### src/rtl/mult_bcd_converter.sv
// Signed 16-bit product to sign + 5-digit BCD converter (16-step double-dabble).
// Optional leading-zero blanking is enabled by defining MULT_BCD_LEADING_ZERO_BLANK_EN.
module mult_bcd_converter (
   input  logic        clk,
   input  logic        reset,
   input  logic        valid,
   input  logic [15:0] mult_in,
   output logic        busy,
   output logic        done,
   output logic        sign,
   output logic [19:0] bcd,
   output logic [4:0]  digit_blank
);

   typedef enum logic {IDLE, CONVERT} state_t;

   state_t      state_q, state_d;
   logic [15:0] mag_q, mag_d;
   logic [18:0] work_q, work_d;
   logic [3:0]  cnt_q, cnt_d;
   logic        neg_q, neg_d;
   logic        busy_q, busy_d;
   logic        done_q, done_d;
   logic        sign_q, sign_d;
   logic [19:0] bcd_q, bcd_d;
   logic [15:0] adj_lo;
   logic [19:0] step;

   // Before any step the working value is at most 16384, so digit 4 never needs
   // the add-3 correction and bit 19 of the working register is always zero.
   always_comb begin
      adj_lo = work_q[15:0];
      for (int unsigned i = 0; i < 4; i++) begin
         if (work_q[4*i +: 4] >= 4'd5)
            adj_lo[4*i +: 4] = work_q[4*i +: 4] + 4'd3;
      end
      step = {work_q[18:16], adj_lo, mag_q[15]};
   end

   always_comb begin
      state_d = state_q;
      mag_d   = mag_q;
      work_d  = work_q;
      cnt_d   = cnt_q;
      neg_d   = neg_q;
      busy_d  = busy_q;
      done_d  = 1'b0;
      sign_d  = sign_q;
      bcd_d   = bcd_q;
      case (state_q)
         IDLE: begin
            if (valid) begin
               state_d = CONVERT;
               busy_d  = 1'b1;
               cnt_d   = '0;
               work_d  = '0;
               neg_d   = mult_in[15];
               mag_d   = mult_in[15] ? (~mult_in + 16'd1) : mult_in;
            end
         end
         CONVERT: begin
            work_d = step[18:0];
            mag_d  = {mag_q[14:0], 1'b0};
            cnt_d  = cnt_q + 4'd1;
            if (cnt_q == 4'd15) begin
               state_d = IDLE;
               busy_d  = 1'b0;
               done_d  = 1'b1;
               bcd_d   = step;
               sign_d  = neg_q;
            end
         end
         default: state_d = IDLE;
      endcase
   end

   always_ff @(posedge clk or negedge reset) begin
      if (!reset) begin
         state_q <= IDLE;
         mag_q   <= '0;
         work_q  <= '0;
         cnt_q   <= '0;
         neg_q   <= 1'b0;
         busy_q  <= 1'b0;
         done_q  <= 1'b0;
         sign_q  <= 1'b0;
         bcd_q   <= '0;
      end else begin
         state_q <= state_d;
         mag_q   <= mag_d;
         work_q  <= work_d;
         cnt_q   <= cnt_d;
         neg_q   <= neg_d;
         busy_q  <= busy_d;
         done_q  <= done_d;
         sign_q  <= sign_d;
         bcd_q   <= bcd_d;
      end
   end

`ifdef MULT_BCD_LEADING_ZERO_BLANK_EN
   logic [4:0] blank_q, blank_d;

   // Blank each digit above the most significant non-zero one; units always shown.
   always_comb begin
      blank_d = blank_q;
      if (state_q == CONVERT && cnt_q == 4'd15) begin
         blank_d[4] = (step[19:16] == 4'd0);
         blank_d[3] = blank_d[4] && (step[15:12] == 4'd0);
         blank_d[2] = blank_d[3] && (step[11:8] == 4'd0);
         blank_d[1] = blank_d[2] && (step[7:4] == 4'd0);
         blank_d[0] = 1'b0;
      end
   end

   always_ff @(posedge clk or negedge reset) begin
      if (!reset)
         blank_q <= 5'b11110;
      else
         blank_q <= blank_d;
   end

   assign digit_blank = blank_q;
`else
   assign digit_blank = '0;
`endif

   assign busy = busy_q;
   assign done = done_q;
   assign sign = sign_q;
   assign bcd  = bcd_q;

endmodule

### config.mk
export PLATFORM = ihp-sg13g2
export DESIGN_NAME = mult_bcd_converter
export DESIGN_NICKNAME = d
export VERILOG_FILES = /design/src/rtl/mult_bcd_converter.sv
export SDC_FILE = /design/constraint.sdc
export NUM_CORES = 1
export LEC_CHECK = 0
export BUFFER_PORTS_ARGS = -buffer_cell sg13g2_buf_2
export CORE_ASPECT_RATIO = 0.9
export CORE_MARGIN = 22
export CORE_UTILIZATION = 50
export DETAILED_ROUTE_END_ITERATION = 16
export GPL_ROUTABILITY_DRIVEN = 1
export GPL_TIMING_DRIVEN = 0
export PLACE_DENSITY_LB_ADDON = 0.12
export SYNTH_ARGS = -nofsm -noshare
export SYNTH_HDL_FRONTEND = slang
export SYNTH_SLANG_ARGS = --single-unit
### constraint.sdc
create_clock -name clk -period 1.75 [get_ports clk]
set_input_delay 0.0875 -clock clk [delete_from_list [all_inputs] [get_ports clk]]
set_output_delay 0.0875 -clock clk [all_outputs]
set_load 0.02 [all_outputs]
==> impl_metrics.env, run 1 <==
export IMPL_min_period_over_period_pct=87.15
export IMPL_grt_max_degree=17
export IMPL_fp_dieH_um=148.9
export IMPL_clockRootBuffer="buf_4"
export IMPL_nets=464
export IMPL_violations="fanout limit"
export IMPL_finalSetupViolCount=0
export IMPL_tightest_slew_ns=0.4112
export IMPL_crit_chain="buf_1 > buf_1 > buf_1 > buf_1 > buf_2 > buf_1 > a21o_1"
export IMPL_path_class="flop to flop"
export IMPL_timing_rr_start="state_q"
export IMPL_synth_xor_area_share_pct=2.850
export IMPL_hold_start="mult_in[13]"
export IMPL_ant_nets=0
export IMPL_std_cell_rows=27
export IMPL_dr_pass1_iters=4
export IMPL_max_stage_delay_ns=0.25
export IMPL_synth_mux_area_fraction_pct=9.945
export IMPL_synth_compound_area_share_pct=9.489
export IMPL_cts_resized=0
export IMPL_cts_setup_buffers=0
export IMPL_r2r_slack_ns=0.22
export IMPL_nWellTaps=0
export IMPL_n_antenna_cell=0
export IMPL_routed_wl_mm=11.47
export IMPL_netlist_area_um2=6113
export IMPL_ys_ff_latch=64
export IMPL_clk_path_buf_depth=2
export IMPL_vdd_ir_drop_max_uv=10430
export IMPL_setup_tns_ns=0
export IMPL_hold_path_class="input pin to flop"
export IMPL_gp_congestion=0.5240
export IMPL_cts_htree_levels=4
export IMPL_initial_core_util_pct=51.56
export IMPL_arrival_ns=1.73
export IMPL_r2r_end="mag_q[2]"
export IMPL_reg2reg_depth=7
export IMPL_grt_pass1_wl_mm=18.45
export IMPL_io_pins=47
export IMPL_dr_first_iter_drc_count=169
export IMPL_worst_setup_path_start_kind="flop"
export IMPL_synth_top_cell_area_share_pct=51.30
export IMPL_grt_pass1_vias=2941
export IMPL_yosysSeqAreaShare_pct=51.30
export IMPL_placed_area_um2=6699
export IMPL_worst_path_buf_inv=6
export IMPL_ys_types=30
export IMPL_fmax_mhz=655.7
export IMPL_overflow=0
export IMPL_die_area_um2=23910
export IMPL_postLayoutCellArea_um2=7140
export IMPL_hold_ws_ns=0.01838
export IMPL_final_util_pct=60.22
export IMPL_vias_per_cell=6.409
export IMPL_hold_viol=0
export IMPL_route_detailed_drc=0
export IMPL_skew_ns=0.004930
export IMPL_die_x_um=160.6
export IMPL_yosysWarnings=1
export IMPL_status="finished with violations"
export IMPL_clkTransAtPathRegs_ns=0.03
export IMPL_core_area_um2=11860
export IMPL_p_leak_nw=331.3
export IMPL_gr_usage_all_layers_pct=6.769
export IMPL_antenna_found_initial=0
export IMPL_dp_cells=423
export IMPL_synth_most_common_cell="dfrbpq_1"
export IMPL_whs_endpoint="mag_q[13]"
export IMPL_cts_buffers=17
export IMPL_cp_max_fo=8
export IMPL_clk_latency_ns=0.33
export IMPL_synth_ff_type="dfrbpq_1"
export IMPL_synth_commonest_cells="dfrbpq_1 (64), nand2_1 (40), mux2_1 (28)"
export IMPL_vias=2839
export IMPL_holdPathStages=3
export IMPL_synthSimpleGateAreaFrac_pct=21.23
export IMPL_routedWlPerCell_um=25.89
export IMPL_netlist_instances=352
export IMPL_cts_tree="built"
export IMPL_drv_fanout=1
export IMPL_crit_family="buffers and inverters"
export IMPL_maxSlewViolCount=0
export IMPL_area_growth_pct=16.80
export IMPL_layout_min_cycle_time_ns=1.525
export IMPL_crit_path_top_delay_cell="dfrbpq_1"
export IMPL_rsz0062_at_grt="no"
export IMPL_layout_drive_gt1_share_pct=16.03
export IMPL_cp_common_cell="buf_1"
export IMPL_synth_area_leaders="dfrbpq_1 (51%), mux2_1 (8.3%), nand2_1 (4.7%)"
export IMPL_avgSynthCellArea_um2=17.37
export IMPL_cts_sinks=64
export IMPL_stdcell_count=443
export IMPL_synth_area_leader_cell="dfrbpq_1"
export IMPL_port_buffers=39
export IMPL_p_per_area_nw_per_um2=812.6
export IMPL_synth_comb_area_leader="simple AND/OR/NAND/NOR gates"
export IMPL_dp_final_hpwl_mm=8.833
export IMPL_crit_required_ns=1.96
export IMPL_worst_setup_path_end_kind="flop"
export IMPL_relSlewSlack_pct=83.60
export IMPL_max_cap_violations=0
-- power by group --
part	total, mW	internal [mW]	switching, mW
Sequential	3.14	2.84	0.301
Combinational	1.59	0.793	0.798
Clock	1.07	0.686	0.382
-- worst register-to-register path: stages (launching register included) --
cell and delay [ns]:
dfrbpq_1 0.25, buf_1 0.13, buf_1 0.18, buf_1 0.15, buf_1 0.20, buf_2 0.15, buf_1 0.20, a21o_1 0.15
-- sequential cells by signal, summed over array words and instances, names as in the netlist --
name,flops
sign,1
state_q,1
neg_q,1
work_q,19
done,1
cnt_q,4
busy,1
mag_q,16
bcd,20
-- cells in the final DEF (no fill, tap or decap), types with 9 or more instances in the layout --
cell type,count
buf_2,44
nand2_1,40
nor4_1,9
inv_1,16
mux2_1,28
buf_8,18
a22oi_1,16
xnor2_1,9
nand4_1,10
nor2b_1,18
nand3_1,25
dfrbpq_1,64
o21ai_1,24
a21oi_1,11
nor2_1,16
buf_1,46
-- stage by stage --
step | total power, mW | setup WS (ns)
floorplan | 4.208 | 0.7034
global placement | 4.654 | 0.5117
detailed placement | 4.758 | 0.2504
CTS | 5.842 | 0.2368
global route | 6.117 | 0.1363
finish | 5.802 | 0.2249
-- repair_timing --
| action | 4_1_cts | 5_1_grt |
|---|---|---|
| hold buffers | 2 | 1 |
| setup endpoints to repair | 0 | 0 |
| hold endpoints to repair | 2 | 1 |
-- cell families after synthesis --
family,count (synthesis)
and+or+nand+nor,143
DFF,64
AOI/OAI and AO/OA,58
buffers and inverters,41
muxes,33
xor gates and xnor gates,12
other,1
-- worst max-delay path by stage --
stage	start	endpoint	depth (start not counted)
after floorplan	cnt_q[0]	bcd[10]	4
after global placement	cnt_q[0]	bcd[10]	4
after detailed placement	state_q	mag_q[2]	7
after CTS	state_q	work_q[16]	8
after global routing	state_q	work_q[16]	8
final	state_q	mag_q[2]	7
-- final cells by class --
cell class	count	area (µm²)
Timing Repair Buffer	70	606.0
Sequential cell	64	3135
Tie cell	5	36.29
Inverter	16	87.09
Multi-Input combinational cell	246	2660
Fill cell	643	4716
Buffer	25	223.2
Clock buffer	17	391.9
-- layer usage --
metal   global-route usage (%)  up-vias  wire length, µm
Metal3                   10.62       43             5259
Metal2                   17.33     1334             5943
Metal4                       0        0              267
Metal1                       -     1462                -
Metal5                       0        -                0
Power figures use the tool's default switching activity.
==> inputs of run 2 (changes only) <==
- PLACE_DENSITY: unset -> 0.72
- PLACE_DENSITY_LB_ADDON: 0.12 -> unset
==> impl_metrics.env, run 2 (synthesis gave the netlist of run 1 again) <==
export IMPL_ant_nets=0
export IMPL_ff_latch_area_um2=3135
export IMPL_violations="fanout limit"
export IMPL_dr_first_iter_drc_count=208
export IMPL_fmax_mhz=655.9
export IMPL_p_per_area_nw_per_um2=816.2
export IMPL_antenna_found_initial=0
export IMPL_die_x_um=160.6
export IMPL_n_antenna_cell=0
export IMPL_clkTransAtPathRegs_ns=0.03
export IMPL_layout_drive_gt1_share_pct=16.03
export IMPL_gr_usage_all_layers_pct=6.823
export IMPL_routed_wl_mm=11.84
export IMPL_initial_core_util_pct=51.56
export IMPL_placed_area_um2=6706
export IMPL_nets=464
export IMPL_dr_pass1_iters=4
export IMPL_clockRootBuffer="buf_4"
export IMPL_dp_slack_ns=0.2470
export IMPL_relSlewSlack_pct=84.19
export IMPL_area_growth_pct=16.65
export IMPL_cp_max_fo=8
export IMPL_worst_setup_path_end_kind="flop"
export IMPL_hold_start="mult_in[9]"
export IMPL_vias=2838
export IMPL_worst_setup_path_start_kind="flop"
export IMPL_setup_tns_ns=0
export IMPL_cts_tree="built"
export IMPL_port_buffers=39
export IMPL_maxSlewViolCount=0
export IMPL_cts_resized=0
export IMPL_hold_path_class="input pin to flop"
export IMPL_grt_pass1_vias=2861
export IMPL_dp_final_hpwl_mm=9.177
export IMPL_core_area_um2=11860
export IMPL_finalSetupViolCount=0
export IMPL_cts_buffers=17
export IMPL_crit_required_ns=1.96
export IMPL_routedWlPerCell_um=26.72
export IMPL_fill_cells=634
export IMPL_die_area_um2=23910
export IMPL_vias_per_cell=6.406
export IMPL_postLayoutCellArea_um2=7131
export IMPL_grt_max_degree=17
export IMPL_arrival_ns=1.73
export IMPL_vdd_ir_drop_max_uv=9292
export IMPL_grt_pass1_wl_mm=18.48
export IMPL_fin_ws_ns=0.2253
export IMPL_crit_start="state_q"
export IMPL_timing_rr_start="state_q"
export IMPL_drv_fanout=1
export IMPL_path_class="flop to flop"
export IMPL_mostFrequentLayoutCell="dfrbpq_1"
export IMPL_cts_htree_levels=4
export IMPL_io_pins=47
export IMPL_power_mw=5.820
export IMPL_nWellTaps=0
export IMPL_multi_input_area_um2=2660
export IMPL_tightest_slew_ns=0.3965
export IMPL_max_cap_violations=0
export IMPL_route_detailed_drc=0
export IMPL_hold_viol=0
export IMPL_cts_sinks=64
export IMPL_layout_min_cycle_time_ns=1.525
export IMPL_fp_dieH_um=148.9
export IMPL_min_period_over_period_pct=87.12
export IMPL_skew_ns=0.003894
export IMPL_p_leak_nw=334.1
export IMPL_layout_common_cells="dfrbpq_1 (64), buf_1 (47), buf_2 (44)"
export IMPL_largest_reg_flops=20
export IMPL_overflow=0
export IMPL_rsz0062_at_grt="no"
export IMPL_clk_path_buf_depth=2
export IMPL_gp_congestion=0.5209
export IMPL_status="finished with violations"
export IMPL_std_cell_rows=27
export IMPL_clk_latency_ns=0.33
[run 2: cell types whose count changed in the layout (fill, tap and decap cells not counted)]
cell | previous run | this run
dlygate4sd3_1 | 3 | 2
buf_1 | 46 | 47
[run 2: repair_timing]
item | 4_1_cts | 5_1_grt
hold endpoints to repair | 2 | 0
setup buffers | 0 | 0
hold buffers | 2 | 0
[run 2: final timing paths]
path                             end  slack [ns]  depth (start not counted)
max                        work_q[8]        0.23                          7
min reg2reg                    neg_q        0.29                          2
max in group asynchronous  mag_q[12]        1.33                          3
min                         mag_q[9]       0.007                          3
min in group asynchronous  work_q[9]        0.26                          3
max reg2reg                work_q[8]        0.23                          7
[run 2: final cells by class]
| type | instances | area share, % |
|---|---|---|
| inverter | 16 | 1.221 |
| clock buffer | 17 | 5.496 |
| sequential | 64 | 43.97 |
| multi-input combinational | 246 | 37.30 |
| buffer | 25 | 3.130 |
| timing repair buffer | 70 | 8.372 |
| tie | 5 | 0.5089 |
[run 2: power by group]
group | internal (mW) | total [mW] | switching (mW)
logic | 0.792 | 1.60 | 0.804
clock network | 0.687 | 1.08 | 0.392
registers | 2.84 | 3.14 | 0.304
[run 2: per-stage QoR]
stage	utilization [%]	hold WS, ns	cells
floorplan	-	0.1845	356
global placement	54.79	0.2756	395
detailed placement	56.57	0.2807	424
CTS	60.15	0.002682	443
global route	60.15	0.006570	443
finish	60.15	0.007341	443
[run 2: worst max-delay path, cell delays in order (launching register included)]
cell,delay (ns)
dfrbpq_1,0.25
buf_1,0.13
buf_1,0.18
buf_1,0.14
buf_1,0.19
buf_2,0.15
buf_1,0.20
a21o_1,0.17
[run 2: routing by layer]
layer   GRT usage (%)  vias up  routed length [µm]
Metal2          17.50     1316                6193
Metal5              0        -                   0
Metal4              0        0                 330
Metal1              -     1465                   -
Metal3          10.67       57                5310
==> inputs of run 3 (changes only) <==
- PLACE_DENSITY: 0.72 -> 0.75
- clock period: 1.75 -> 1.4 ns (I/O delays scaled with it)
==> impl_metrics.env, run 3 (synthesis gave the netlist of run 1 again) <==
export IMPL_crit_path_top_delay_cell="dfrbpq_1"
export IMPL_routed_wl_mm=11.15
export IMPL_gr_usage_all_layers_pct=6.581
export IMPL_power_frac_comb_pct=27.6
export IMPL_cp_common_cell="buf_2"
export IMPL_swShare_pct=25.30
export IMPL_cts_htree_levels=4
export IMPL_clk_latency_ns=0.33
export IMPL_port_buffers=39
export IMPL_rsz0062_at_grt="no"
export IMPL_grt_use_metal3_pct=10.95
export IMPL_ant_nets=0
export IMPL_tightest_slew_ns=0.2710
export IMPL_holdPathStages=4
export IMPL_intPower_mw=5.419
export IMPL_fill_cells=595
export IMPL_hold_path_class="input pin to flop"
export IMPL_min_period_over_period_pct=92.51
export IMPL_grt_pass1_wl_mm=18.01
export IMPL_initial_core_util_pct=51.56
export IMPL_fp_dieH_um=148.9
export IMPL_antenna_found_initial=0
export IMPL_p_leak_nw=337.7
export IMPL_cts_buffers=17
export IMPL_relSlewSlack_pct=89.19
export IMPL_io_pins=47
export IMPL_cts_sinks=64
export IMPL_grt_pass1_vias=2907
export IMPL_nWellTaps=0
export IMPL_vdd_ir_drop_max_uv=7996
export IMPL_p_sw_mw=1.835
export IMPL_crit_required_ns=1.61
export IMPL_maxSlewViolCount=0
export IMPL_nets=471
export IMPL_mostFrequentLayoutCell="dfrbpq_1"
export IMPL_worst_setup_path_end_kind="flop"
export IMPL_overflow=0
export IMPL_ff_latch_area_um2=3135
export IMPL_use_metal4_pct=0
export IMPL_dr_pass1_iters=4
export IMPL_p_seq_share_pct=53.9
export IMPL_std_cell_rows=27
export IMPL_crit_chain="buf_1 > buf_2 > buf_1 > buf_2 > buf_2 > buf_2 > a21o_1"
export IMPL_gp_congestion=0.5326
export IMPL_n_antenna_cell=0
export IMPL_dr_first_iter_drc_count=202
export IMPL_top_usage_layer="Metal2"
export IMPL_dp_slack_ns=-0.07670
export IMPL_vias=2786
export IMPL_die_area_um2=23910
export IMPL_violations="fanout limit"
export IMPL_gr_usage_metal2_pct=16.00
export IMPL_clk_path_buf_depth=2
export IMPL_cp_max_fo=8
export IMPL_skew_ns=0.005928
export IMPL_fmax_mhz=772.1
export IMPL_power_mw=7.254
export IMPL_route_detailed_drc=0
export IMPL_largest_reg_flops=20
export IMPL_multi_input_area_um2=2660
export IMPL_arrival_ns=1.51
export IMPL_stdcell_count=450
export IMPL_cts_tree="built"
export IMPL_layout_min_cycle_time_ns=1.295
export IMPL_p_per_area_nw_per_um2=1002
export IMPL_clkTransAtPathRegs_ns=0.03
export IMPL_reg2reg_depth=7
export IMPL_dp_final_hpwl_mm=8.709
export IMPL_max_stage_delay_ns=0.24
export IMPL_max_cap_violations=0
export IMPL_die_x_um=160.6
export IMPL_clock_power_share_pct=18.5
export IMPL_drv_fanout=1
export IMPL_area_growth_pct=18.49
export IMPL_layout_common_cells="dfrbpq_1 (64), buf_2 (48), buf_1 (44)"
export IMPL_clockRootBuffer="buf_4"
export IMPL_routedWlPerCell_um=24.79
export IMPL_finalSetupViolCount=0
export IMPL_grt_max_degree=17
export IMPL_vias_per_cell=6.191
export IMPL_layout_drive_gt1_share_pct=16.67
export IMPL_fin_ws_ns=0.1049
export IMPL_core_area_um2=11860
export IMPL_status="finished with violations"
export IMPL_worst_setup_path_start_kind="flop"
export IMPL_dp_cells=424
export IMPL_hold_viol=0
export IMPL_path_class="flop to flop"
[run 3: cell count changes in the layout (fill, tap and decap cells not counted)]
cell           before  now
dlygate4sd3_1       2    8
buf_1              47   44
buf_2              44   48
[run 3: what timing repair did]
action,4_1_cts,5_1_grt
hold endpoints to repair,8,0
setup buffers,1,0
hold buffers,8,0
endpoints found under the setup margin,21,8
gates resized for setup,2,2
pin swaps,1,0
[run 3: area by class of cell]
cell class	instances	area share, %
clock buffers	17	5.411
repair buffers	77	9.795
plain buffers	25	3.081
inverters	16	1.202
tie cells	5	0.5010
flip-flops and latches	64	43.29
multi-input cells	246	36.72
[run 3: through the flow]
step                      setup TNS (ns)  hold slack, ns  utilization, %  instance area, µm²
after CTS                              0        0.002230           61.07                7239
after global placement                 0          0.2767           54.79                6496
after floorplan                        0          0.1670               -                6142
after detailed placement          -1.088          0.2772           56.57                6706
after global routing                   0        0.004873           61.10                7243
final                                  0         0.01937           61.10                7243
[run 3: final timing paths]
check	to	slack [ns]	start
setup / recovery	work_q[8]	0.10	state_q
setup reg to reg	work_q[8]	0.10	state_q
hold / removal	mag_q[6]	0.02	mult_in[6]
hold reg to reg	neg_q	0.29	neg_q
max in group asynchronous	cnt_q[0]	0.79	reset
min in group asynchronous	mag_q[11]	0.30	reset
[run 3: critical path: cells and delay by family (launching register included)]
| family | cells | cell delay [ns] |
|---|---|---|
| compound gates | 1 | 0.13 |
| flops | 1 | 0.24 |
| buf+inv | 6 | 0.80 |
[run 3: power groups by stage]
stage               sequential (mW)  combinational, mW  clock (mW)
global placement               3.92               1.88           0
global route                   3.98               2.21        1.45
CTS                            3.92               2.02        1.37
floorplan                      4.00               1.26           0
finish                         3.91               2.00        1.34
detailed placement             3.94               2.00           0
[run 3: per-layer routing]
layer | vias up | routed length [µm]
Metal1 | 1485 | -
Metal5 | - | 0
Metal4 | 0 | 267
Metal2 | 1243 | 5564
Metal3 | 58 | 5322
